This design was run with a modified .lib file in place of the original IHP SG13G2 PDK's. Gate delays, capacitances and power were changed (see the excerpt below), so these are not the results of the original IHP SG13G2. The PDK's .lef, .gds and wire RC files are unchanged.

**config.mk**
```make
export PLATFORM = ihp-sg13g2
export DESIGN_NAME = alu_issue_ctrl_flat
export DESIGN_NICKNAME = d
export VERILOG_FILES = /design/src/rtl/alu_issue_ctrl_if.sv /design/src/rtl/alu_issue_ctrl.sv /design/src/flat_wrapper.sv
export SDC_FILE = /design/constraint.sdc
export NUM_CORES = 1
export LEC_CHECK = 0
export BUFFER_PORTS_ARGS = -buffer_cell sg13g2_buf_2
export CAP_MARGIN = 0
export CORE_UTILIZATION = 63
export CTS_CLUSTER_SIZE = 6
export DETAILED_ROUTE_END_ITERATION = 10
export GPL_TIMING_DRIVEN = 0
export LIB_FILES = /design/modified/sg13g2_stdcell_typ_1p20V_25C.lib
export PLACE_DENSITY = 0.95
export SETUP_SLACK_MARGIN = 0.5
export SLEW_MARGIN = 20
export SYNTH_ARGS = -nofsm -noshare
export SYNTH_HDL_FRONTEND = slang
export SYNTH_SLANG_ARGS = --single-unit
```
**constraint.sdc**
```tcl
create_clock -name clk -period 2 [get_ports clk]
set_input_delay 0.2 -clock clk [delete_from_list [all_inputs] [get_ports clk]]
set_output_delay 0.2 -clock clk [all_outputs]
set_load 0.05 [all_outputs]
```
**src/rtl/alu_issue_ctrl_if.sv**
```systemverilog
// Command and response handshake bundle for alu_issue_ctrl.
// valid/ready: a transfer happens on a rising clk edge where valid and ready are both 1.
// The sender holds valid and its payload stable until that edge.
interface alu_issue_ctrl_if #(
   parameter int REG_AW = 3
);
   logic              cmd_valid;
   logic              cmd_ready;
   logic [2:0]        cmd_op;
   logic [REG_AW-1:0] cmd_rd;
   logic [REG_AW-1:0] cmd_rs;
   logic [REG_AW-1:0] cmd_rt;
   logic              cmd_imm_en;
   logic [15:0]       cmd_imm;
   logic              rsp_valid;
   logic              rsp_ready;
   logic [31:0]       rsp_data;
   logic [REG_AW-1:0] rsp_rd;

   modport slave (
      input  cmd_valid, cmd_op, cmd_rd, cmd_rs, cmd_rt, cmd_imm_en, cmd_imm, rsp_ready,
      output cmd_ready, rsp_valid, rsp_data, rsp_rd
   );

   modport master (
      output cmd_valid, cmd_op, cmd_rd, cmd_rs, cmd_rt, cmd_imm_en, cmd_imm, rsp_ready,
      input  cmd_ready, rsp_valid, rsp_data, rsp_rd
   );
endinterface

```
**src/rtl/alu_issue_ctrl.sv**
```systemverilog
// Issue controller for the combinational ALU: reads operands from a small register
// file, drives the ALU, writes back the result and returns it on a response handshake.
module alu_issue_ctrl #(
   parameter int REG_AW = 3,
   parameter int CNT_W  = 16
) (
   input  logic               clk,
   input  logic               reset,
   alu_issue_ctrl_if.slave    bus,
   output logic [31:0]        alu_a,
   output logic [31:0]        alu_b,
   output logic [2:0]         alu_op,
   input  logic [31:0]        alu_c,
   output logic [CNT_W-1:0]   op_count,
   output logic [1:0]         o_dbg_state
);
   localparam int NREG = 2 ** REG_AW;

   typedef enum logic [1:0] {
      S_IDLE = 2'd0,
      S_EXEC = 2'd1,
      S_RESP = 2'd2
   } state_t;

   state_t              r_state;
   state_t              w_next_state;
   logic [31:0]         r_rf [NREG];
   logic [31:0]         r_alu_a;
   logic [31:0]         r_alu_b;
   logic [2:0]          r_alu_op;
   logic [REG_AW-1:0]   r_rd;
   logic [31:0]         r_rsp_data;
   logic [REG_AW-1:0]   r_rsp_rd;
   logic [CNT_W-1:0]    r_op_count;
   logic                w_accept;
   logic                w_rsp_fire;
   logic [31:0]         w_rs_val;
   logic [31:0]         w_rt_val;
   logic [31:0]         w_b_val;

   assign w_accept   = (r_state == S_IDLE) && bus.cmd_valid;
   assign w_rsp_fire = (r_state == S_RESP) && bus.rsp_ready;

   // Entry 0 is never written, but force zero on read so it cannot leak.
   assign w_rs_val = (bus.cmd_rs == '0) ? 32'd0 : r_rf[bus.cmd_rs];
   assign w_rt_val = (bus.cmd_rt == '0) ? 32'd0 : r_rf[bus.cmd_rt];
   assign w_b_val  = bus.cmd_imm_en ? {{16{bus.cmd_imm[15]}}, bus.cmd_imm} : w_rt_val;

   always_comb begin
      w_next_state = r_state;
      case (r_state)
         S_IDLE:  if (bus.cmd_valid) w_next_state = S_EXEC;
         S_EXEC:  w_next_state = S_RESP;
         S_RESP:  if (bus.rsp_ready) w_next_state = S_IDLE;
         default: w_next_state = S_IDLE;
      endcase
   end

   always_ff @(posedge clk or negedge reset) begin
      if (!reset) begin
         r_state <= S_IDLE;
      end else begin
         r_state <= w_next_state;
      end
   end

   always_ff @(posedge clk or negedge reset) begin
      if (!reset) begin
         r_alu_a    <= '0;
         r_alu_b    <= '0;
         r_alu_op   <= '0;
         r_rd       <= '0;
         r_rsp_data <= '0;
         r_rsp_rd   <= '0;
         r_op_count <= '0;
         for (int i = 0; i < NREG; i++) begin
            r_rf[i] <= '0;
         end
      end else begin
         if (w_accept) begin
            r_alu_a  <= w_rs_val;
            r_alu_b  <= w_b_val;
            r_alu_op <= bus.cmd_op;
            r_rd     <= bus.cmd_rd;
         end
         if (r_state == S_EXEC) begin
            r_rsp_data <= alu_c;
            r_rsp_rd   <= r_rd;
            if (r_rd != '0) begin
               r_rf[r_rd] <= alu_c;
            end
         end
         if (w_rsp_fire) begin
            r_op_count <= r_op_count + 1'b1;
         end
      end
   end

   assign bus.cmd_ready = (r_state == S_IDLE);
   assign bus.rsp_valid = (r_state == S_RESP);
   assign bus.rsp_data  = r_rsp_data;
   assign bus.rsp_rd    = r_rsp_rd;
   assign alu_a         = r_alu_a;
   assign alu_b         = r_alu_b;
   assign alu_op        = r_alu_op;
   assign op_count      = r_op_count;
   assign o_dbg_state   = r_state;
endmodule

```
**src/flat_wrapper.sv**
```systemverilog
// flat-port wrapper written by rule: the top's interface ports become plain ports
module alu_issue_ctrl_flat 
#(
   parameter int REG_AW = 3,
   parameter int CNT_W  = 16
)
  (clk, reset, alu_a, alu_b, alu_op, alu_c, op_count, o_dbg_state, bus_cmd_valid, bus_cmd_op, bus_cmd_rd, bus_cmd_rs, bus_cmd_rt, bus_cmd_imm_en, bus_cmd_imm, bus_rsp_ready, bus_cmd_ready, bus_rsp_valid, bus_rsp_data, bus_rsp_rd);
  alu_issue_ctrl_if #(.REG_AW(REG_AW)) bus_i ();
  input  logic clk;
  input  logic reset;
  output logic [31:0] alu_a;
  output logic [31:0] alu_b;
  output logic [2:0] alu_op;
  input  logic [31:0] alu_c;
  output logic [CNT_W-1:0] op_count;
  output logic [1:0] o_dbg_state;
  input wire logic [$bits(bus_i.cmd_valid)-1:0] bus_cmd_valid;
  input wire logic [$bits(bus_i.cmd_op)-1:0] bus_cmd_op;
  input wire logic [$bits(bus_i.cmd_rd)-1:0] bus_cmd_rd;
  input wire logic [$bits(bus_i.cmd_rs)-1:0] bus_cmd_rs;
  input wire logic [$bits(bus_i.cmd_rt)-1:0] bus_cmd_rt;
  input wire logic [$bits(bus_i.cmd_imm_en)-1:0] bus_cmd_imm_en;
  input wire logic [$bits(bus_i.cmd_imm)-1:0] bus_cmd_imm;
  input wire logic [$bits(bus_i.rsp_ready)-1:0] bus_rsp_ready;
  output wire logic [$bits(bus_i.cmd_ready)-1:0] bus_cmd_ready;
  output wire logic [$bits(bus_i.rsp_valid)-1:0] bus_rsp_valid;
  output wire logic [$bits(bus_i.rsp_data)-1:0] bus_rsp_data;
  output wire logic [$bits(bus_i.rsp_rd)-1:0] bus_rsp_rd;
  assign bus_i.cmd_valid = bus_cmd_valid;
  assign bus_i.cmd_op = bus_cmd_op;
  assign bus_i.cmd_rd = bus_cmd_rd;
  assign bus_i.cmd_rs = bus_cmd_rs;
  assign bus_i.cmd_rt = bus_cmd_rt;
  assign bus_i.cmd_imm_en = bus_cmd_imm_en;
  assign bus_i.cmd_imm = bus_cmd_imm;
  assign bus_i.rsp_ready = bus_rsp_ready;
  assign bus_cmd_ready = bus_i.cmd_ready;
  assign bus_rsp_valid = bus_i.rsp_valid;
  assign bus_rsp_data = bus_i.rsp_data;
  assign bus_rsp_rd = bus_i.rsp_rd;
  alu_issue_ctrl #(.REG_AW(REG_AW), .CNT_W(CNT_W)) u_core (.clk(clk), .reset(reset), .bus(bus_i), .alu_a(alu_a), .alu_b(alu_b), .alu_op(alu_op), .alu_c(alu_c), .op_count(op_count), .o_dbg_state(o_dbg_state));
endmodule
```
**ihp-sg13g2_excerpts/config.mk**
```make
# Some lines of ihp-sg13g2/config.mk
# A value set with ?= is a default, which the design's own settings replace.
export DONT_USE_CELLS += \
sg13g2_lgcp_1 \
sg13g2_sighold \
sg13g2_slgcp_1 \
sg13g2_dfrbp_2
export CORE_MARGIN ?= 17.5
export PLACE_DENSITY ?= 0.65
export MIN_ROUTING_LAYER    ?= Metal2
export MAX_ROUTING_LAYER    ?= Metal5
```
**ihp-sg13g2_excerpts/tech.lef**
```lef
# Some lines of ihp-sg13g2/lef/sg13g2_tech.lef
LAYER Metal2
  TYPE ROUTING ;
  DIRECTION VERTICAL ;
  PITCH 0.48 ;
  WIDTH 0.20 ;
END Metal2
LAYER Metal3
  TYPE ROUTING ;
  DIRECTION HORIZONTAL ;
  PITCH 0.42 ;
  WIDTH 0.20 ;
END Metal3
LAYER Metal4
  TYPE ROUTING ;
  DIRECTION VERTICAL ;
  PITCH 0.48 ;
  WIDTH 0.20 ;
END Metal4
LAYER Metal5
  TYPE ROUTING ;
  DIRECTION HORIZONTAL ;
  PITCH 0.42 ;
  WIDTH 0.20 ;
END Metal5
# Some lines of ihp-sg13g2/lef/sg13g2_stdcell.lef
SITE CoreSite
  CLASS CORE ;
  SIZE 0.48 BY 3.78 ;
END CoreSite
```
**ihp-sg13g2_excerpts/setRC.tcl**
```tcl
# Some lines of ihp-sg13g2/setRC.tcl
# Resistance in kohm and capacitance in pF, per um of wire. Final timing uses extracted values instead.
set_layer_rc -layer Metal2 -resistance 2.53519E-03 -capacitance 1.69121E-04
set_layer_rc -layer Metal3 -resistance 1.54329E-03 -capacitance 1.82832E-04
set_layer_rc -layer Metal4 -resistance 6.31424E-04 -capacitance 1.66454E-04
set_layer_rc -layer Metal5 -resistance 6.84051E-04 -capacitance 8.57431E-05
set_wire_rc -signal -resistance 2.07259E-03 -capacitance 1.73072E-04
set_wire_rc -clock -resistance 2.48603E-03 -capacitance 1.44812E-04
```
**ihp-sg13g2_excerpts/modified/cells.lib**
```liberty
/* Modified .lib (not the original IHP SG13G2 values) */
/* An excerpt, not the whole library; the values are the modified ones that the flow read. Cells:
   for some kinds of gate, the type with the most instances after synthesis of the first run. It
   also covers part of the worst setup path after synthesis of the first run. Some of that path's
   arcs have their delay table, with only the index points near the path's slews and loads. Of an
   arc's conditions, only those that set its delay on the path are kept. Further tables are
   examples, with their first few index points only. Other cells, attributes and tables are omitted.
   */
/* /design/modified/sg13g2_stdcell_typ_1p20V_25C.lib (modified) */
library (sg13g2_stdcell_typ_1p20V_25C) {
  delay_model : table_lookup;
  capacitive_load_unit (1,pf);
  leakage_power_unit : "1pW";
  time_unit : "1ns";
  voltage_unit : "1V";
  nom_voltage : 1.2;
  power_lut_template (POWER_7x7ds1) {
    variable_1 : input_transition_time;
    variable_2 : total_output_net_capacitance;
  }
  lu_table_template (TIMING_DELAY_7x7ds1) {
    variable_1 : input_net_transition;
    variable_2 : total_output_net_capacitance;
  }
  power_lut_template (passive_POWER_7x1ds1) {
    variable_1 : input_transition_time;
  }
  cell (sg13g2_a22oi_1) {
    area : 10.8486;
    cell_leakage_power : 136.088;
    pin (Y) {
      direction : "output";
      function : "!((A1*A2)+(B1*B2))";
      max_capacitance : 0.3;
      timing () {
        related_pin : "A1";
        timing_sense : negative_unate;
        timing_type : combinational;
        cell_rise (TIMING_DELAY_7x7ds1) {
          index_1 ("0.0186, 0.0966, 0.174");
          index_2 ("0.001, 0.0234, 0.039");
          values ( \
            "0.0513715, 0.176272, 0.261954", \
            "0.0779266, 0.207913, 0.293949", \
            "0.093718, 0.23425, 0.321055" \
          );
        }
      }
      internal_power () {
        related_pin : "B2";
        rise_power (POWER_7x7ds1) {
          index_1 ("0.0186, 0.0966");
          index_2 ("0.001, 0.0234, 0.039");
          values ( \
            "0.00236625, 0.00258969, 0.00257891", \
            "0.00212411, 0.00238293, 0.00243818" \
          );
        }
      }
    }
    pin (A1) {
      direction : "input";
      capacitance : 0.00282429;
    }
    pin (A2) {
      direction : "input";
      capacitance : 0.00281708;
    }
    pin (B1) {
      direction : "input";
      capacitance : 0.00276446;
    }
    pin (B2) {
      direction : "input";
      capacitance : 0.002744;
    }
  }
  cell (sg13g2_and2_1) {
    area : 9.072;
    cell_leakage_power : 122.473;
    pin (X) {
      direction : "output";
      function : "(A*B)";
      max_capacitance : 0.3;
      timing () {
        related_pin : "A";
        timing_sense : positive_unate;
        timing_type : combinational;
        cell_rise (TIMING_DELAY_7x7ds1) {
          index_1 ("0.0186, 0.0966, 0.174");
          index_2 ("0.001, 0.0234, 0.039");
          values ( \
            "0.0609937, 0.124275, 0.164482", \
            "0.0906082, 0.154785, 0.194922", \
            "0.110042, 0.174979, 0.215324" \
          );
        }
      }
    }
    pin (A) {
      direction : "input";
      capacitance : 0.00251713;
    }
    pin (B) {
      direction : "input";
      capacitance : 0.00251076;
    }
  }
  cell (sg13g2_buf_2) {
    area : 9.072;
    cell_leakage_power : 148.867;
    pin (X) {
      direction : "output";
      function : "A";
      max_capacitance : 0.6;
      timing () {
        related_pin : "A";
        timing_sense : positive_unate;
        timing_type : combinational;
        cell_rise (TIMING_DELAY_7x7ds1) {
          index_1 ("0.0186, 0.0966");
          index_2 ("0.001, 0.0468");
          values ( \
            "0.0756922, 0.170373", \
            "0.126236, 0.222376" \
          );
        }
      }
    }
    pin (A) {
      direction : "input";
      capacitance : 0.00191206;
    }
  }
  cell (sg13g2_dfrbpq_1) {
    area : 48.9888;
    cell_leakage_power : 525.831;
    pin (Q) {
      direction : "output";
      function : "IQ";
      max_capacitance : 0.3;
      timing () {
        related_pin : "CLK";
        timing_sense : non_unate;
        timing_type : rising_edge;
        cell_fall (TIMING_DELAY_7x7ds1) {
          index_1 ("0.0186, 0.0966");
          index_2 ("0.039, 0.0648");
          values ( \
            "0.246168, 0.303868", \
            "0.284419, 0.342088" \
          );
        }
      }
    }
    pin (CLK) {
      direction : "input";
      capacitance : 0.00232653;
      internal_power () {
        rise_power (passive_POWER_7x1ds1) {
          index_1 ("0.0186, 0.0966");
          values ( \
            "0.00905838, 0.00874161" \
          );
        }
      }
    }
    pin (D) {
      direction : "input";
      capacitance : 0.00119248;
    }
    pin (RESET_B) {
      direction : "input";
      capacitance : 0.00427279;
    }
    ff (IQ,IQN) {
      clear : "RESET_B'";
      clocked_on : "CLK";
      next_state : "D";
    }
  }
  cell (sg13g2_inv_1) {
    area : 5.4432;
    cell_leakage_power : 68.0435;
    pin (Y) {
      direction : "output";
      function : "!(A)";
      max_capacitance : 0.3;
    }
    pin (A) {
      direction : "input";
      capacitance : 0.00301082;
    }
  }
  cell (sg13g2_inv_4) {
    area : 10.8864;
    pin (Y) {
      direction : "output";
      function : "!(A)";
      max_capacitance : 1.2;
      timing () {
        related_pin : "A";
        timing_sense : negative_unate;
        timing_type : combinational;
        cell_rise (TIMING_DELAY_7x7ds1) {
          index_1 ("0.0186, 0.0966");
          index_2 ("0.001, 0.0936, 0.156");
          values ( \
            "0.0223914, 0.113109, 0.171273", \
            "0.0416284, 0.169944, 0.230359" \
          );
        }
      }
    }
    pin (A) {
      direction : "input";
      capacitance : 0.0117822;
    }
  }
  cell (sg13g2_mux2_1) {
    area : 18.144;
    cell_leakage_power : 283.29;
    pin (X) {
      direction : "output";
      function : "(!S*A0)+(S*A1)";
      max_capacitance : 0.3;
      timing () {
        related_pin : "S";
        timing_sense : negative_unate;
        timing_type : combinational;
        when : "(A0 * !A1)";
        cell_fall (TIMING_DELAY_7x7ds1) {
          index_1 ("0.0186, 0.0966, 0.174");
          index_2 ("0.001, 0.0234, 0.039");
          values ( \
            "0.163556, 0.241527, 0.284157", \
            "0.202951, 0.280836, 0.32361", \
            "0.228054, 0.305801, 0.34875" \
          );
        }
      }
      internal_power () {
        related_pin : "S";
        rise_power (POWER_7x7ds1) {
          index_1 ("0.0186, 0.0966");
          index_2 ("0.001, 0.0234");
          values ( \
            "0.00717065, 0.00747132", \
            "0.00709849, 0.00738392" \
          );
        }
      }
    }
    pin (A0) {
      direction : "input";
      capacitance : 0.00233566;
    }
    pin (A1) {
      direction : "input";
      capacitance : 0.00242307;
    }
    pin (S) {
      direction : "input";
      capacitance : 0.00424226;
    }
  }
  cell (sg13g2_nand2_1) {
    area : 7.2576;
    cell_leakage_power : 74.746;
    pin (Y) {
      direction : "output";
      function : "!(A*B)";
      max_capacitance : 0.3;
      timing () {
        related_pin : "B";
        timing_sense : negative_unate;
        timing_type : combinational;
        cell_fall (TIMING_DELAY_7x7ds1) {
          index_1 ("0.174, 0.3294");
          index_2 ("0.001, 0.0234, 0.039");
          values ( \
            "0.109477, 0.290611, 0.390723", \
            "0.136653, 0.366427, 0.479067" \
          );
        }
      }
    }
    pin (A) {
      direction : "input";
      capacitance : 0.00265506;
    }
    pin (B) {
      direction : "input";
      capacitance : 0.00273987;
    }
  }
  cell (sg13g2_nor2_2) {
    area : 10.8864;
    pin (Y) {
      direction : "output";
      function : "!(A+B)";
      max_capacitance : 0.3;
      timing () {
        related_pin : "A";
        timing_sense : negative_unate;
        timing_type : combinational;
        cell_rise (TIMING_DELAY_7x7ds1) {
          index_1 ("0.0186, 0.0966");
          index_2 ("0.039, 0.0648");
          values ( \
            "0.133373, 0.199092", \
            "0.161085, 0.227176" \
          );
        }
      }
    }
    pin (A) {
      direction : "input";
      capacitance : 0.00591939;
    }
    pin (B) {
      direction : "input";
      capacitance : 0.00571641;
    }
  }
  cell (sg13g2_nor2b_1) {
    area : 9.072;
    cell_leakage_power : 212.321;
    pin (Y) {
      direction : "output";
      function : "!(A+!B_N)";
      max_capacitance : 0.3;
    }
    pin (A) {
      direction : "input";
      capacitance : 0.00298195;
    }
    pin (B_N) {
      direction : "input";
      capacitance : 0.00231125;
    }
  }
  cell (sg13g2_o21ai_1) {
    area : 9.072;
    cell_leakage_power : 160.833;
    pin (Y) {
      direction : "output";
      function : "!((A1+A2)*B1)";
      max_capacitance : 0.3;
      timing () {
        related_pin : "A1";
        timing_sense : negative_unate;
        timing_type : combinational;
        cell_rise (TIMING_DELAY_7x7ds1) {
          index_1 ("0.0186, 0.0966, 0.174");
          index_2 ("0.001, 0.0234");
          values ( \
            "0.0568153, 0.190083", \
            "0.0810461, 0.217627", \
            "0.0968014, 0.2412" \
          );
        }
      }
    }
    pin (A1) {
      direction : "input";
      capacitance : 0.00276467;
    }
    pin (A2) {
      direction : "input";
      capacitance : 0.00273929;
    }
    pin (B1) {
      direction : "input";
      capacitance : 0.0026319;
    }
  }
  cell (sg13g2_or2_1) {
    area : 9.072;
    cell_leakage_power : 91.916;
    pin (X) {
      direction : "output";
      function : "(A+B)";
      max_capacitance : 0.3;
      timing () {
        related_pin : "A";
        timing_sense : positive_unate;
        timing_type : combinational;
        cell_rise (TIMING_DELAY_7x7ds1) {
          index_1 ("0.0186, 0.0966, 0.174");
          index_2 ("0.001, 0.0234, 0.039");
          values ( \
            "0.0766587, 0.166384, 0.225453", \
            "0.127201, 0.217638, 0.276779", \
            "0.159796, 0.251415, 0.3105" \
          );
        }
      }
    }
    pin (A) {
      direction : "input";
      capacitance : 0.00185156;
    }
    pin (B) {
      direction : "input";
      capacitance : 0.00172284;
    }
  }
  cell (sg13g2_xnor2_1) {
    area : 14.5152;
    cell_leakage_power : 243.459;
    pin (Y) {
      direction : "output";
      function : "!(A^B)";
      max_capacitance : 0.3;
      timing () {
        related_pin : "A";
        timing_sense : non_unate;
        timing_type : combinational;
        cell_rise (TIMING_DELAY_7x7ds1) {
          index_1 ("0.0186, 0.0966");
          index_2 ("0.001, 0.0234");
          values ( \
            "0.0609236, 0.208785", \
            "0.0917703, 0.244813" \
          );
        }
      }
    }
    pin (A) {
      direction : "input";
      capacitance : 0.00539692;
    }
    pin (B) {
      direction : "input";
      capacitance : 0.00488478;
    }
  }
}
```
The following results are with the modified .lib, not the original.
### The excerpt's cells in the synthesized netlist of the first run

Cells by type:

| cell | number | area (µm²) |
|---|---|---|
| mux2_1 | 390 | 7,076.2 |
| dfrbpq_1 | 347 | 16,999.1 |
| a22oi_1 | 64 | 694.3 |
| nand2_1 | 56 | 406.4 |
| buf_2 | 54 | 489.9 |
| o21ai_1 | 41 | 372.0 |
| nor2b_1 | 30 | 272.2 |
| inv_1 | 14 | 76.2 |
| xnor2_1 | 9 | 130.6 |
| or2_1 | 9 | 81.6 |
| nor2_2 | 2 | 21.8 |
| and2_1 | 2 | 18.1 |
| inv_4 | 1 | 10.9 |
| types not in the excerpt (20) | 273 | 4,461.6 |
| total | 1,292 | 31,110.9 |

### Cell delays on the worst setup path before layout of the first run

Ideal clock, no wire load.

| start of the path | value |
|---|---|
| path kind | reg2reg |
| clock arrival at the launching flip-flop | 0.0000 ns |

Arc by arc:

| cell | timing arc | edges | slew at the input (ns) | fanout | load capacitance (pF) | cell delay (ns) |
|---|---|---|---|---|---|---|
| dfrbpq_1 | CLK -> Q | rise -> fall | 0.0000 | 2 | 0.0622 | 0.2890 |
| buf_16 | A -> X | fall -> fall | 0.1963 | 5 | 0.0186 | 0.1798 |
| nor2_2 | A -> Y | fall -> rise | 0.0366 | 6 | 0.0643 | 0.2044 |
| nand2_1 | B -> Y | rise -> fall | 0.2449 | 1 | 0.0019 | 0.1299 |
| buf_2 | A -> X | fall -> fall | 0.0759 | 4 | 0.0179 | 0.1495 |
| inv_4 | A -> Y | fall -> rise | 0.0563 | 6 | 0.0163 | 0.0497 |
| buf_2 | A -> X | rise -> rise | 0.0412 | 10 | 0.0428 | 0.1772 |
| mux2_1 | S -> X | rise -> fall | 0.1303 | 1 | 0.0012 | 0.2146 |

| at the end point | value |
|---|---|
| arrival time | 1.3940 ns |
| required time | 1.8733 ns |
| slack | 0.4793 ns |

The following results are with the modified .lib, not the original.
==> impl_metrics.xml, run 1 <==
<?xml version="1.0" encoding="UTF-8"?>
<metrics>
  <group name="synthesis">
    <metric name="yosys_register_bits" unit="">347</metric>
    <metric name="post_synthesis_average_cell_area" unit="sq um">24.1</metric>
    <metric name="postSynthCellCount" unit="">1292</metric>
    <metric name="synth_warnings" unit="">1</metric>
    <metric name="synth_cell_types" unit="">33</metric>
    <metric name="netlist_area" unit="sq um">31100</metric>
    <metric name="synthTopCellsByArea" unit="">sg13g2_dfrbpq_1 (55%), sg13g2_mux2_1 (23%), sg13g2_mux4_1 (5.3%)</metric>
    <metric name="postSynthNetCount" unit="">1357</metric>
    <metric name="synth.largest_area_cell" unit="">sg13g2_dfrbpq_1</metric>
    <metric name="sequential_area_share_after_synthesis" unit="%">54.6</metric>
    <metric name="yosys.area.top_type_share" unit="%">54.6</metric>
  </group>
  <group name="power_and_ir_drop">
    <metric name="cellPowerDensity" unit="nW/um^2">732</metric>
    <metric name="vdd_ir_drop_max" unit="mV">13.1</metric>
    <metric name="power.total" unit="mW">30.0</metric>
    <metric name="power.leakage" unit="nW">1040</metric>
  </group>
  <group name="grt">
    <metric name="vias_in_the_first_global_route" unit="">14700</metric>
    <metric name="number_of_antenna_violations_at_the_first_check_in_global_routing" unit="">0</metric>
    <metric name="metal4_usage" unit="%">6.36</metric>
    <metric name="grtUsagemetal2" unit="%">45.2</metric>
    <metric name="grt.overflow.total" unit="">0</metric>
    <metric name="grt_busiest_layer" unit="">Metal2</metric>
    <metric name="grt_max_degree" unit="">17</metric>
    <metric name="grt_use_metal3" unit="%">27.5</metric>
    <metric name="grt.total_usage" unit="%">19.2</metric>
    <metric name="first_pass_grt_wire_length" unit="mm">138</metric>
  </group>
  <group name="timing">
    <metric name="fanout_violations" unit="">1</metric>
    <metric name="finalCriticalPeriod" unit="ps">1860</metric>
    <metric name="setup_ws" unit="ps">137</metric>
    <metric name="final.setup_skew" unit="ps">12.2</metric>
    <metric name="finalMaxSlewViolations" unit="">0</metric>
    <metric name="grt_setup_unrepaired" unit="">yes</metric>
    <metric name="hold_viol" unit="">0</metric>
    <metric name="worst_slew_pin_slew" unit="ps">670</metric>
    <metric name="achievable-frequency" unit="MHz">537</metric>
    <metric name="relSlewSlack" unit="%">73.3</metric>
    <metric name="setup_viol" unit="">0</metric>
    <metric name="hold_ws" unit="ps">70.2</metric>
    <metric name="final_min_period_over_clock_period" unit="%">93.1</metric>
  </group>
  <group name="route">
    <metric name="ant_nets" unit="">0</metric>
    <metric name="totalWireLength" unit="mm">113</metric>
    <metric name="iter_0_drt_violations" unit="">2593</metric>
    <metric name="mean_routed_wirelength_per_cell" unit="um">63.9</metric>
    <metric name="detailroute.via_count" unit="">16200</metric>
    <metric name="drt_pass1_iterations" unit="">5</metric>
    <metric name="count_of_unresolved_drc_violations_after_routing" unit="">0</metric>
    <metric name="avgViaCountPerCell" unit="">9.18</metric>
  </group>
  <group name="clock_tree">
    <metric name="cts_sinks" unit="">347</metric>
    <metric name="source_to_sink_clock_delay_at_the_later_pin_of_the_worst_skew_pair" unit="ps">520</metric>
    <metric name="tritoncts" unit="">built</metric>
    <metric name="cts-htree-levels" unit="">4</metric>
    <metric name="cts_root_buffer" unit="">sg13g2_buf_8</metric>
    <metric name="clk_pin_slew" unit="ps">40</metric>
    <metric name="tritoncts.num_buffers" unit="">75</metric>
    <metric name="clockBufferDepth" unit="">3</metric>
  </group>
  <group name="run_status">
    <metric name="violations_in_the_final_reports" unit="">max-fanout violations</metric>
    <metric name="outcome" unit="">complete, but fails checks</metric>
  </group>
  <group name="layout">
    <metric name="design_area" unit="sq um">40900</metric>
    <metric name="n_fill_cell" unit="">1064</metric>
    <metric name="fin_nets" unit="">1820</metric>
    <metric name="ant_diodes" unit="">0</metric>
    <metric name="syn2layout_area_growth" unit="%">31.5</metric>
    <metric name="stdcell_count" unit="">1766</metric>
    <metric name="layout-drive-gt1-share" unit="%">26.4</metric>
  </group>
  <group name="critical_path">
    <metric name="regToRegEndpoint" unit="">u_core.alu_b[26]$_DFFE_PN0P_</metric>
    <metric name="nature_of_the_critical_path_endpoint" unit="">flip-flop</metric>
    <metric name="rr_worst_depth" unit="">10</metric>
    <metric name="r2r_start" unit="">u_core.o_dbg_state[0]$_DFFE_PN0P_</metric>
    <metric name="setup.worst_path.start_class" unit="">flip-flop</metric>
    <metric name="cp.required" unit="ps">2310</metric>
    <metric name="reg2reg_setup_slack" unit="ps">140</metric>
    <metric name="timing.setup.critical_path_class" unit="">flip-flop to flip-flop</metric>
    <metric name="worst_ep_arrival_time" unit="ps">2170</metric>
    <metric name="path_max_fanout" unit="">8</metric>
  </group>
  <group name="die">
    <metric name="core_area" unit="sq um">48600</metric>
    <metric name="initial_utilization" unit="%">64.0</metric>
    <metric name="top_level_ports" unit="">187</metric>
    <metric name="number_of_placement_rows" unit="">58</metric>
    <metric name="die-height" unit="um">257</metric>
    <metric name="die-area" unit="sq um">66200</metric>
    <metric name="die_w" unit="um">257</metric>
    <metric name="tap_cells" unit="">0</metric>
  </group>
  <group name="min_path">
    <metric name="hold_class" unit="">input port to flip-flop</metric>
    <metric name="hold_path_end" unit="">u_core.bus.rsp_data[19]$_DFFE_PN0P_</metric>
    <metric name="worst_hold_startpoint" unit="">alu_c[19]</metric>
    <metric name="holdPathStages" unit="">2</metric>
  </group>
  <group name="placed_design">
    <metric name="placed_cell_area" unit="sq um">33500</metric>
    <metric name="dpl_worst_slack" unit="ps">-891</metric>
    <metric name="placed_cells_incl_taps" unit="">1583</metric>
    <metric name="detailedPlacementHpwl" unit="mm">59.1</metric>
    <metric name="globalplace.congestion" unit="">0.512</metric>
    <metric name="io_buffers" unit="">146</metric>
  </group>
  <group name="run">
    <metric name="max_cap_violations" unit="">0</metric>
  </group>
</metrics>
## what timing repair did
action / in CTS / in global routing
gates resized for setup: 182 / 151
setup buffers: 23 / 49
pin swaps: 6 / 25
hold buffers: 20 / 2
setup endpoints to repair: 290 / 183
endpoints found under the hold margin: 20 / 2
## synthesized netlist by cell type (all sizes together)
cell,instances
mux4,43
or3,5
nand2b,4
dfrbpq,347
nor4,1
a22oi,64
nor2,19
xor2,7
buf,146
xnor2,9
nor3,22
o21ai,41
or4,1
nor2b,30
a221oi,36
a21oi,5
nand3,11
or2,9
inv,15
and2,2
a21o,24
nand3b,2
nand2,56
mux2,390
nand4,3
## worst max-delay path: stages (launching register included)
cell and delay, ps:
sg13g2_dfrbpq_2 200, sg13g2_buf_16 100, sg13g2_buf_1 90, sg13g2_nor2_2 160, sg13g2_nand2_2 140, sg13g2_buf_8 170
sg13g2_buf_1 130, sg13g2_buf_8 140, sg13g2_buf_8 140, sg13g2_nand2_2 90, sg13g2_nand3_1 280
## layer usage
metal | wire length, um | part of all wire, %
Metal5 | 1240 | 1.1
Metal4 | 22600 | 20
Metal3 | 43800 | 39
Metal2 | 45200 | 40
## layout make-up
cell class,instances,area (sq um),area share [%]
Multi-Input combinational cell,784,12500,30.5
Sequential cell,347,17000,41.6
Timing Repair Buffer,386,5060,12.4
Buffer,146,2540,6.20
Clock buffer,88,3710,9.07
Inverter,15,111,0.270
## cells by family after synthesis
group | count (synthesis) | share of synthesized area, %
muxes | 433 | 28.0
buffers and inverters | 161 | 5.73
xor gates and xnor gates | 16 | 0.747
and+or+nand+nor | 165 | 4.64
AOI/OAI and AO/OA | 170 | 6.23
DFF | 347 | 54.6
## worst max path at each step
stage                                 startpoint                               to  slack, ps
2_1_floorplan     u_core.op_count[1]$_DFFE_PN0P_  u_core.op_count[15]$_DFFE_PN0P_        540
3_3_place_gp                               reset   u_core.op_count[8]$_DFFE_PN0P_      -3280
3_5_place_dp                       bus_cmd_rs[2]     u_core.alu_a[28]$_DFFE_PN0P_       -890
4_1_cts        u_core.o_dbg_state[0]$_DFFE_PN0P_  u_core.op_count[15]$_DFFE_PN0P_        380
5_1_grt        u_core.o_dbg_state[0]$_DFFE_PN0P_     u_core.alu_b[17]$_DFFE_PN0P_        150
6_report       u_core.o_dbg_state[0]$_DFFE_PN0P_     u_core.alu_b[26]$_DFFE_PN0P_        140
## flip-flops by register name, summed over array words and instances (netlist names)
name and count:
u_core.r_rf 224, u_core.alu_op 3, u_core.bus.rsp_rd 3, u_core.alu_a 32, u_core.bus.rsp_data 32, u_core.o_dbg_state 2, u_core.r_rd 3, u_core.alu_b 32
u_core.op_count 16
## metrics by stage
step,util (%),setup TNS (ps)
after floorplan,-,0
after global placement,66.7,-1083970
after detailed placement,68.9,-31280
after CTS,79.7,0
after global routing,84.2,0
final,84.2,0
## cells in the final DEF, fill, tap and decap left out, drive strengths merged
master       instances
nand3b               2
o21ai               41
nor3                22
mux2               390
dlygate4sd3         22
dfrbpq             347
and2                 2
a22oi               64
nand2               56
nor2b               30
inv                 15
xnor2                9
nor4                 1
nand3               11
nand2b               4
a21oi                5
or4                  1
nand4                3
xor2                 7
nor2                19
buf                598
or3                  5
a221oi              36
mux4                43
a21o                24
or2                  9
## power by group
part,internal [mW],switching [mW]
sequential,11.4,2.02
combinational,3.98,5.34
clock,4.88,2.38
No activity file was read; power rests on OpenSTA's default activity.
==> inputs of run 2 (changes only) <==
- CORE_UTILIZATION: 63 -> 53
- MAX_ROUTING_LAYER: not set -> Metal4
- PLACE_DENSITY: 0.95 -> 0.87
- clock period: 2 -> 1.5 ns (I/O delays scaled with it)
The following results are with the modified .lib, not the original.
==> run 2 against run 1 <==
  * The flow finishes with violations (max-fanout violations, negative setup slack)
  * Non-clock buffer count rose by 69
  * Sequential power rose by 35%
  * Hold slack got worse by 22 ps
  * Flip-flop and latch count did not move
  * Worst setup slack got worse by 450 ps
  * Routed wire length rose by 4.0%
  * Global-route usage rose by 4.2 points
  * Cell count rose by 3.7%
  * Largest cell class unchanged
==> impl_metrics.xml, run 2 (synthesis gave the netlist of run 1 again) <==
<?xml version="1.0" encoding="UTF-8"?>
<metrics>
  <group name="grt">
    <metric name="grt_max_degree" unit="">17</metric>
    <metric name="first_pass_grt_wire_length" unit="mm">143</metric>
    <metric name="vias_in_the_first_global_route" unit="">15100</metric>
    <metric name="number_of_antenna_violations_at_the_first_check_in_global_routing" unit="">0</metric>
    <metric name="grt.overflow.total" unit="">0</metric>
    <metric name="grt.total_usage" unit="%">23.5</metric>
  </group>
  <group name="placed_design">
    <metric name="io_buffers" unit="">146</metric>
    <metric name="placed_cells_incl_taps" unit="">1585</metric>
    <metric name="detailedPlacementHpwl" unit="mm">59.7</metric>
    <metric name="globalplace.congestion" unit="">0.621</metric>
  </group>
  <group name="timing">
    <metric name="grt_setup_unrepaired" unit="">yes</metric>
    <metric name="fanout_violations" unit="">1</metric>
    <metric name="relSlewSlack" unit="%">79.1</metric>
    <metric name="finalCriticalPeriod" unit="ps">1810</metric>
    <metric name="hold_viol" unit="">0</metric>
    <metric name="achievable-frequency" unit="MHz">551</metric>
    <metric name="setup_viol" unit="">286</metric>
    <metric name="setup_ws" unit="ps">-315</metric>
    <metric name="final_min_period_over_clock_period" unit="%">121</metric>
    <metric name="final.setup_skew" unit="ps">13.8</metric>
    <metric name="worst_slew_pin_slew" unit="ps">523</metric>
    <metric name="finalMaxSlewViolations" unit="">0</metric>
  </group>
  <group name="power_and_ir_drop">
    <metric name="power.total" unit="mW">42.2</metric>
    <metric name="vdd_ir_drop_max" unit="mV">13.1</metric>
    <metric name="cellPowerDensity" unit="nW/um^2">947</metric>
    <metric name="power.leakage" unit="nW">1500</metric>
  </group>
  <group name="clock_tree">
    <metric name="tritoncts.num_buffers" unit="">75</metric>
    <metric name="cts_sinks" unit="">347</metric>
    <metric name="cts_root_buffer" unit="">sg13g2_buf_8</metric>
    <metric name="source_to_sink_clock_delay_at_the_later_pin_of_the_worst_skew_pair" unit="ps">510</metric>
    <metric name="tritoncts" unit="">built</metric>
    <metric name="clk_pin_slew" unit="ps">30</metric>
    <metric name="cts-htree-levels" unit="">4</metric>
    <metric name="clockBufferDepth" unit="">3</metric>
  </group>
  <group name="layout">
    <metric name="stdcell_count" unit="">1832</metric>
    <metric name="registers.top_by_ff_count" unit="">u_core.r_rf</metric>
    <metric name="mostFrequentLayoutCells" unit="">sg13g2_mux2_1 (390), sg13g2_dfrbpq_1 (300), sg13g2_buf_16 (203), sg13g2_buf_1 (180), sg13g2_buf_2 (168)</metric>
    <metric name="syn2layout_area_growth" unit="%">43.3</metric>
    <metric name="fin_nets" unit="">1889</metric>
    <metric name="layout-drive-gt1-share" unit="%">31.6</metric>
    <metric name="layout.cells.most_common" unit="">sg13g2_mux2_1</metric>
    <metric name="ant_diodes" unit="">0</metric>
    <metric name="largest_register_ff_count" unit="">224</metric>
  </group>
  <group name="die">
    <metric name="die_w" unit="um">277</metric>
    <metric name="initial_utilization" unit="%">54.0</metric>
    <metric name="die-area" unit="sq um">76900</metric>
    <metric name="tap_cells" unit="">0</metric>
    <metric name="top_level_ports" unit="">187</metric>
    <metric name="core_area" unit="sq um">57600</metric>
    <metric name="number_of_placement_rows" unit="">63</metric>
    <metric name="die-height" unit="um">277</metric>
  </group>
  <group name="route">
    <metric name="detailroute.via_count" unit="">16600</metric>
    <metric name="mean_routed_wirelength_per_cell" unit="um">64.1</metric>
    <metric name="drt_pass1_iterations" unit="">6</metric>
    <metric name="avgViaCountPerCell" unit="">9.06</metric>
    <metric name="totalWireLength" unit="mm">117</metric>
    <metric name="ant_nets" unit="">0</metric>
    <metric name="count_of_unresolved_drc_violations_after_routing" unit="">0</metric>
    <metric name="iter_0_drt_violations" unit="">2819</metric>
  </group>
  <group name="critical_path">
    <metric name="path_max_fanout" unit="">8</metric>
    <metric name="setup.worst_path.start_class" unit="">input port</metric>
    <metric name="cp.required" unit="ps">1890</metric>
    <metric name="timing.setup.critical_path_class" unit="">input port to flip-flop</metric>
    <metric name="worst_ep_arrival_time" unit="ps">2200</metric>
    <metric name="nature_of_the_critical_path_endpoint" unit="">flip-flop</metric>
  </group>
  <group name="run_status">
    <metric name="violations_in_the_final_reports" unit="">max-fanout violations, negative setup slack</metric>
    <metric name="outcome" unit="">complete, but fails checks</metric>
  </group>
  <group name="run">
    <metric name="max_cap_violations" unit="">0</metric>
  </group>
  <group name="min_path">
    <metric name="hold_class" unit="">input port to flip-flop</metric>
  </group>
</metrics>
==> run 2: area by class of cell <==
cell class / count / area [sq um]
timing repair buffer: 455 / 8270
fill: 1550 / 13000
buffer: 146 / 2870
multi-input combinational: 784 / 12600
clock buffer: 85 / 3690
inverter: 15 / 94.3
sequential: 347 / 17100
==> run 2: final timing paths <==
kind                                                   start                              end  slack (ps)  depth (start not counted)
min reg2reg                   u_core.op_count[4]$_DFFE_PN0P_   u_core.op_count[4]$_DFFE_PN0P_         300                          1
min in group asynchronous                              reset      u_core.r_rf[81]$_DFFE_PN0P_         280                          2
max                                            bus_cmd_rt[1]     u_core.alu_b[25]$_DFFE_PN0P_        -310                          9
min                                                alu_c[23]      u_core.r_rf[87]$_DFFE_PN0P_          50                          2
max in group asynchronous                              reset       u_core.r_rf[4]$_DFFE_PN0P_         220                          5
max reg2reg                u_core.o_dbg_state[0]$_DFFE_PN0P_  u_core.op_count[15]$_DFFE_PN0P_        -270                          8
==> run 2: where the power goes <==
group          internal (mW)  switching, mW  total, mW
combinational           7.06           7.41       14.5
sequential              15.2           2.82       18.1
clock                   6.49           3.21       9.69
total                   28.8           13.4       42.2
==> run 2: metrics by stage <==
stage                     cell area, sq um  worst slack, ps  hold slack [ps]  TNS (ps)  utilization [%]
after floorplan                      32000              138              224         0                -
after global placement               33300            -3870              271  -1272970             57.8
after detailed placement             34400            -1340              277   -129840             59.7
after CTS                            42100            -82.0             2.68      -311             73.1
after global routing                 44600             -311             22.0    -37610             77.4
final                                44600             -315             48.0    -27300             77.4
==> run 2: metal layers <==
layer   global-route usage [%]  vias up  routed length, um
Metal5                       -        -                  0
Metal4                    4.85        0              20100
Metal3                    24.9     2278              48200
Metal2                    40.3     8180              49100
Metal1                       -     6132                  -
==> run 2: critical path, cell delays in order <==
cell and delay [ps]:
sg13g2_buf_2 210, sg13g2_buf_4 250, sg13g2_buf_2 270, sg13g2_nor2b_1 170, sg13g2_buf_2 170, sg13g2_buf_1 360, sg13g2_a221oi_1 270, sg13g2_a21oi_2 230
sg13g2_a21o_1 120
==> run 2: timing repair <==
action                                  CTS  global route
pin swaps                                37            21
endpoints found under the setup margin  604           575
hold buffers                             25             2
resized for setup                       337           234
endpoints found under the hold margin    38             4
cloned                                    0             0
setup buffers                            78            57
==> inputs of run 3 (changes only) <==
- SETUP_SLACK_MARGIN: 0.5 -> 0.1
The following results are with the modified .lib, not the original.
==> run 3 against run 2 <==
  * Clock power decreased by 2%
  * Cell count fell by 4.6%
  * Flip-flop and latch count is the same
  * The flow still finishes with violations (max-fanout violations, negative setup slack)
  * Sequential share of layout area increased by 3.6 points
  * Non-clock buffer count down 85
  * Largest power group unchanged
==> impl_metrics.xml, run 3 (synthesis gave the netlist of run 1 again) <==
<?xml version="1.0" encoding="UTF-8"?>
<metrics>
  <group name="run_status">
    <metric name="outcome" unit="">complete, but fails checks</metric>
    <metric name="violations_in_the_final_reports" unit="">max-fanout violations, negative setup slack</metric>
  </group>
  <group name="die">
    <metric name="tap_cells" unit="">0</metric>
    <metric name="initial_utilization" unit="%">54.0</metric>
    <metric name="die-area" unit="sq um">76900</metric>
    <metric name="core_area" unit="sq um">57600</metric>
    <metric name="die-height" unit="um">277</metric>
    <metric name="die_w" unit="um">277</metric>
    <metric name="top_level_ports" unit="">187</metric>
    <metric name="number_of_placement_rows" unit="">63</metric>
  </group>
  <group name="power_and_ir_drop">
    <metric name="power.total" unit="mW">38.9</metric>
    <metric name="power.leakage" unit="nW">1640</metric>
    <metric name="cellPowerDensity" unit="nW/um^2">959</metric>
    <metric name="vdd_ir_drop_max" unit="mV">10.4</metric>
  </group>
  <group name="grt">
    <metric name="grt.overflow.total" unit="">0</metric>
    <metric name="first_pass_grt_wire_length" unit="mm">132</metric>
    <metric name="number_of_antenna_violations_at_the_first_check_in_global_routing" unit="">0</metric>
    <metric name="vias_in_the_first_global_route" unit="">14400</metric>
    <metric name="grt_max_degree" unit="">17</metric>
    <metric name="grt.total_usage" unit="%">21.7</metric>
  </group>
  <group name="critical_path">
    <metric name="crit_path_start" unit="">bus_cmd_rs[2]</metric>
    <metric name="critical_path.cell_chain" unit="">buf_2 -&gt; buf_4 -&gt; buf_8 -&gt; buf_8 -&gt; buf_4 -&gt; buf_2 -&gt; buf_4 -&gt; nand2_1 -&gt; o21ai_1 -&gt; mux2_1</metric>
    <metric name="nature_of_the_critical_path_endpoint" unit="">flip-flop</metric>
    <metric name="r2r_start" unit="">u_core.op_count[1]$_DFFE_PN0P_</metric>
    <metric name="timing.setup.critical_path_class" unit="">input port to flip-flop</metric>
    <metric name="worst_ep_arrival_time" unit="ps">2010</metric>
    <metric name="cp.required" unit="ps">1880</metric>
    <metric name="critPathMaxStageDelay" unit="ps">260</metric>
    <metric name="setup.worst_path.start_class" unit="">input port</metric>
    <metric name="critical_path.most_common_cell" unit="">sg13g2_buf_4</metric>
    <metric name="critical-path-slowest-cell" unit="">sg13g2_nand2_1</metric>
    <metric name="path_max_fanout" unit="">8</metric>
  </group>
  <group name="placed_design">
    <metric name="io_buffers" unit="">146</metric>
    <metric name="dpl_worst_slack" unit="ps">-1350</metric>
    <metric name="globalplace.congestion" unit="">0.605</metric>
    <metric name="detailedPlacementHpwl" unit="mm">58.6</metric>
  </group>
  <group name="route">
    <metric name="detailroute.via_count" unit="">15300</metric>
    <metric name="ant_nets" unit="">0</metric>
    <metric name="avgViaCountPerCell" unit="">8.73</metric>
    <metric name="totalWireLength" unit="mm">100</metric>
    <metric name="drt_pass1_iterations" unit="">5</metric>
    <metric name="mean_routed_wirelength_per_cell" unit="um">57.4</metric>
    <metric name="iter_0_drt_violations" unit="">1886</metric>
    <metric name="count_of_unresolved_drc_violations_after_routing" unit="">0</metric>
  </group>
  <group name="timing">
    <metric name="setup_viol" unit="">129</metric>
    <metric name="final_min_period_over_clock_period" unit="%">109</metric>
    <metric name="achievable-frequency" unit="MHz">612</metric>
    <metric name="relSlewSlack" unit="%">80.1</metric>
    <metric name="finalMaxSlewViolations" unit="">0</metric>
    <metric name="final.setup_skew" unit="ps">12.7</metric>
    <metric name="grt_setup_unrepaired" unit="">yes</metric>
    <metric name="finalCriticalPeriod" unit="ps">1630</metric>
    <metric name="worst_slew_pin_slew" unit="ps">498</metric>
    <metric name="fanout_violations" unit="">1</metric>
    <metric name="setup_ws" unit="ps">-135</metric>
    <metric name="hold_viol" unit="">0</metric>
  </group>
  <group name="min_path">
    <metric name="worst_hold_startpoint" unit="">alu_c[27]</metric>
    <metric name="hold_class" unit="">input port to flip-flop</metric>
  </group>
  <group name="clock_tree">
    <metric name="tritoncts" unit="">built</metric>
    <metric name="clk_pin_slew" unit="ps">30</metric>
    <metric name="tritoncts.num_buffers" unit="">75</metric>
    <metric name="cts_sinks" unit="">347</metric>
    <metric name="cts_root_buffer" unit="">sg13g2_buf_8</metric>
    <metric name="clockBufferDepth" unit="">3</metric>
    <metric name="source_to_sink_clock_delay_at_the_later_pin_of_the_worst_skew_pair" unit="ps">510</metric>
    <metric name="cts-htree-levels" unit="">4</metric>
  </group>
  <group name="layout">
    <metric name="registers.top_by_ff_count" unit="">u_core.r_rf</metric>
    <metric name="ant_diodes" unit="">0</metric>
    <metric name="largest_register_ff_count" unit="">224</metric>
    <metric name="syn2layout_area_growth" unit="%">30.5</metric>
    <metric name="fin_nets" unit="">1804</metric>
    <metric name="layout-drive-gt1-share" unit="%">26.4</metric>
    <metric name="layout.cells.most_common" unit="">sg13g2_mux2_1</metric>
    <metric name="mostFrequentLayoutCells" unit="">sg13g2_mux2_1 (390), sg13g2_dfrbpq_1 (344), sg13g2_buf_2 (215), sg13g2_buf_1 (157), sg13g2_buf_16 (132)</metric>
  </group>
  <group name="run">
    <metric name="max_cap_violations" unit="">0</metric>
  </group>
</metrics>
-- run 3: changes by cell type in the layout (fill, tap and decap cells not counted), moves of 10 or more --
cell,previous run,this run
sg13g2_buf_8,86,48
sg13g2_dfrbpq_2,47,3
sg13g2_buf_1,180,157
sg13g2_buf_16,203,132
sg13g2_buf_2,168,215
sg13g2_nor2_2,17,7
sg13g2_nor2_1,2,12
sg13g2_dfrbpq_1,300,344
-- run 3: power breakdown --
part | total (mW) | switching [mW] | internal (mW)
Sequential | 17.6 | 2.44 | 15.2
Combinational | 11.8 | 6.54 | 5.29
Clock | 9.50 | 3.01 | 6.48
Total | 38.9 | 12.0 | 26.9
-- run 3: worst paths after layout --
path                       cells past startpoint  slack (ps)                             endpoint
max                                           10        -130         u_core.alu_a[14]$_DFFE_PN0P_
min                                            2          30         u_core.r_rf[219]$_DFFE_PN0P_
max reg2reg                                    7        -100      u_core.op_count[11]$_DFFE_PN0P_
min reg2reg                                    1         290      u_core.op_count[11]$_DFFE_PN0P_
max in group asynchronous                      6          20         u_core.r_rf[180]$_DFFE_PN0P_
min in group asynchronous                      3         400  u_core.bus.rsp_data[20]$_DFFE_PN0P_
-- run 3: area by class of cell --
class                      count  area, sq um
inverter                      15          111
timing repair buffer         370         4740
fill                        1993        17000
clock buffer                  85         3690
multi-input combinational    784        12500
sequential                   347        17000
buffer                       146         2540
-- run 3: critical path, delay by kind of cell --
family / cells / cell delay, ps
AOI/OAI and AO/OA: 1 / 120
buffers and inverters: 7 / 1320
and+or+nand+nor: 1 / 260
muxes: 1 / 140
-- run 3: per-stage QoR --
stage / util, % / std cells / instance area [sq um] / TNS (ps) / hold WS [ps]
6_report: 70.5 / 1747 / 40600 / -5080 / 30.2
3_3_place_gp: 56.3 / 1438 / 32400 / -1264770 / 271
4_1_cts: 69.1 / 1717 / 39800 / -625 / 0.153
3_5_place_dp: 58.1 / 1583 / 33500 / -149010 / 286
2_1_floorplan: - / 1292 / 31100 / 0 / 224
5_1_grt: 70.5 / 1747 / 40600 / -19850 / -5.70
-- run 3: metal layers --
layer	share of wire [%]	vias up	wire length (um)	global-route usage [%]
Metal1	-	5986	-	-
Metal2	44	7543	44300	37.2
Metal3	41	1725	41400	22.9
Metal4	15	0	14600	4.61
Metal5	0	-	0	-
-- run 3: what timing repair did --
action	in CTS	in global routing
endpoints found under the setup margin	290	355
resized for setup	257	59
hold buffers	25	0
hold endpoints to repair	31	0
setup buffers	24	29
pin swaps	30	30
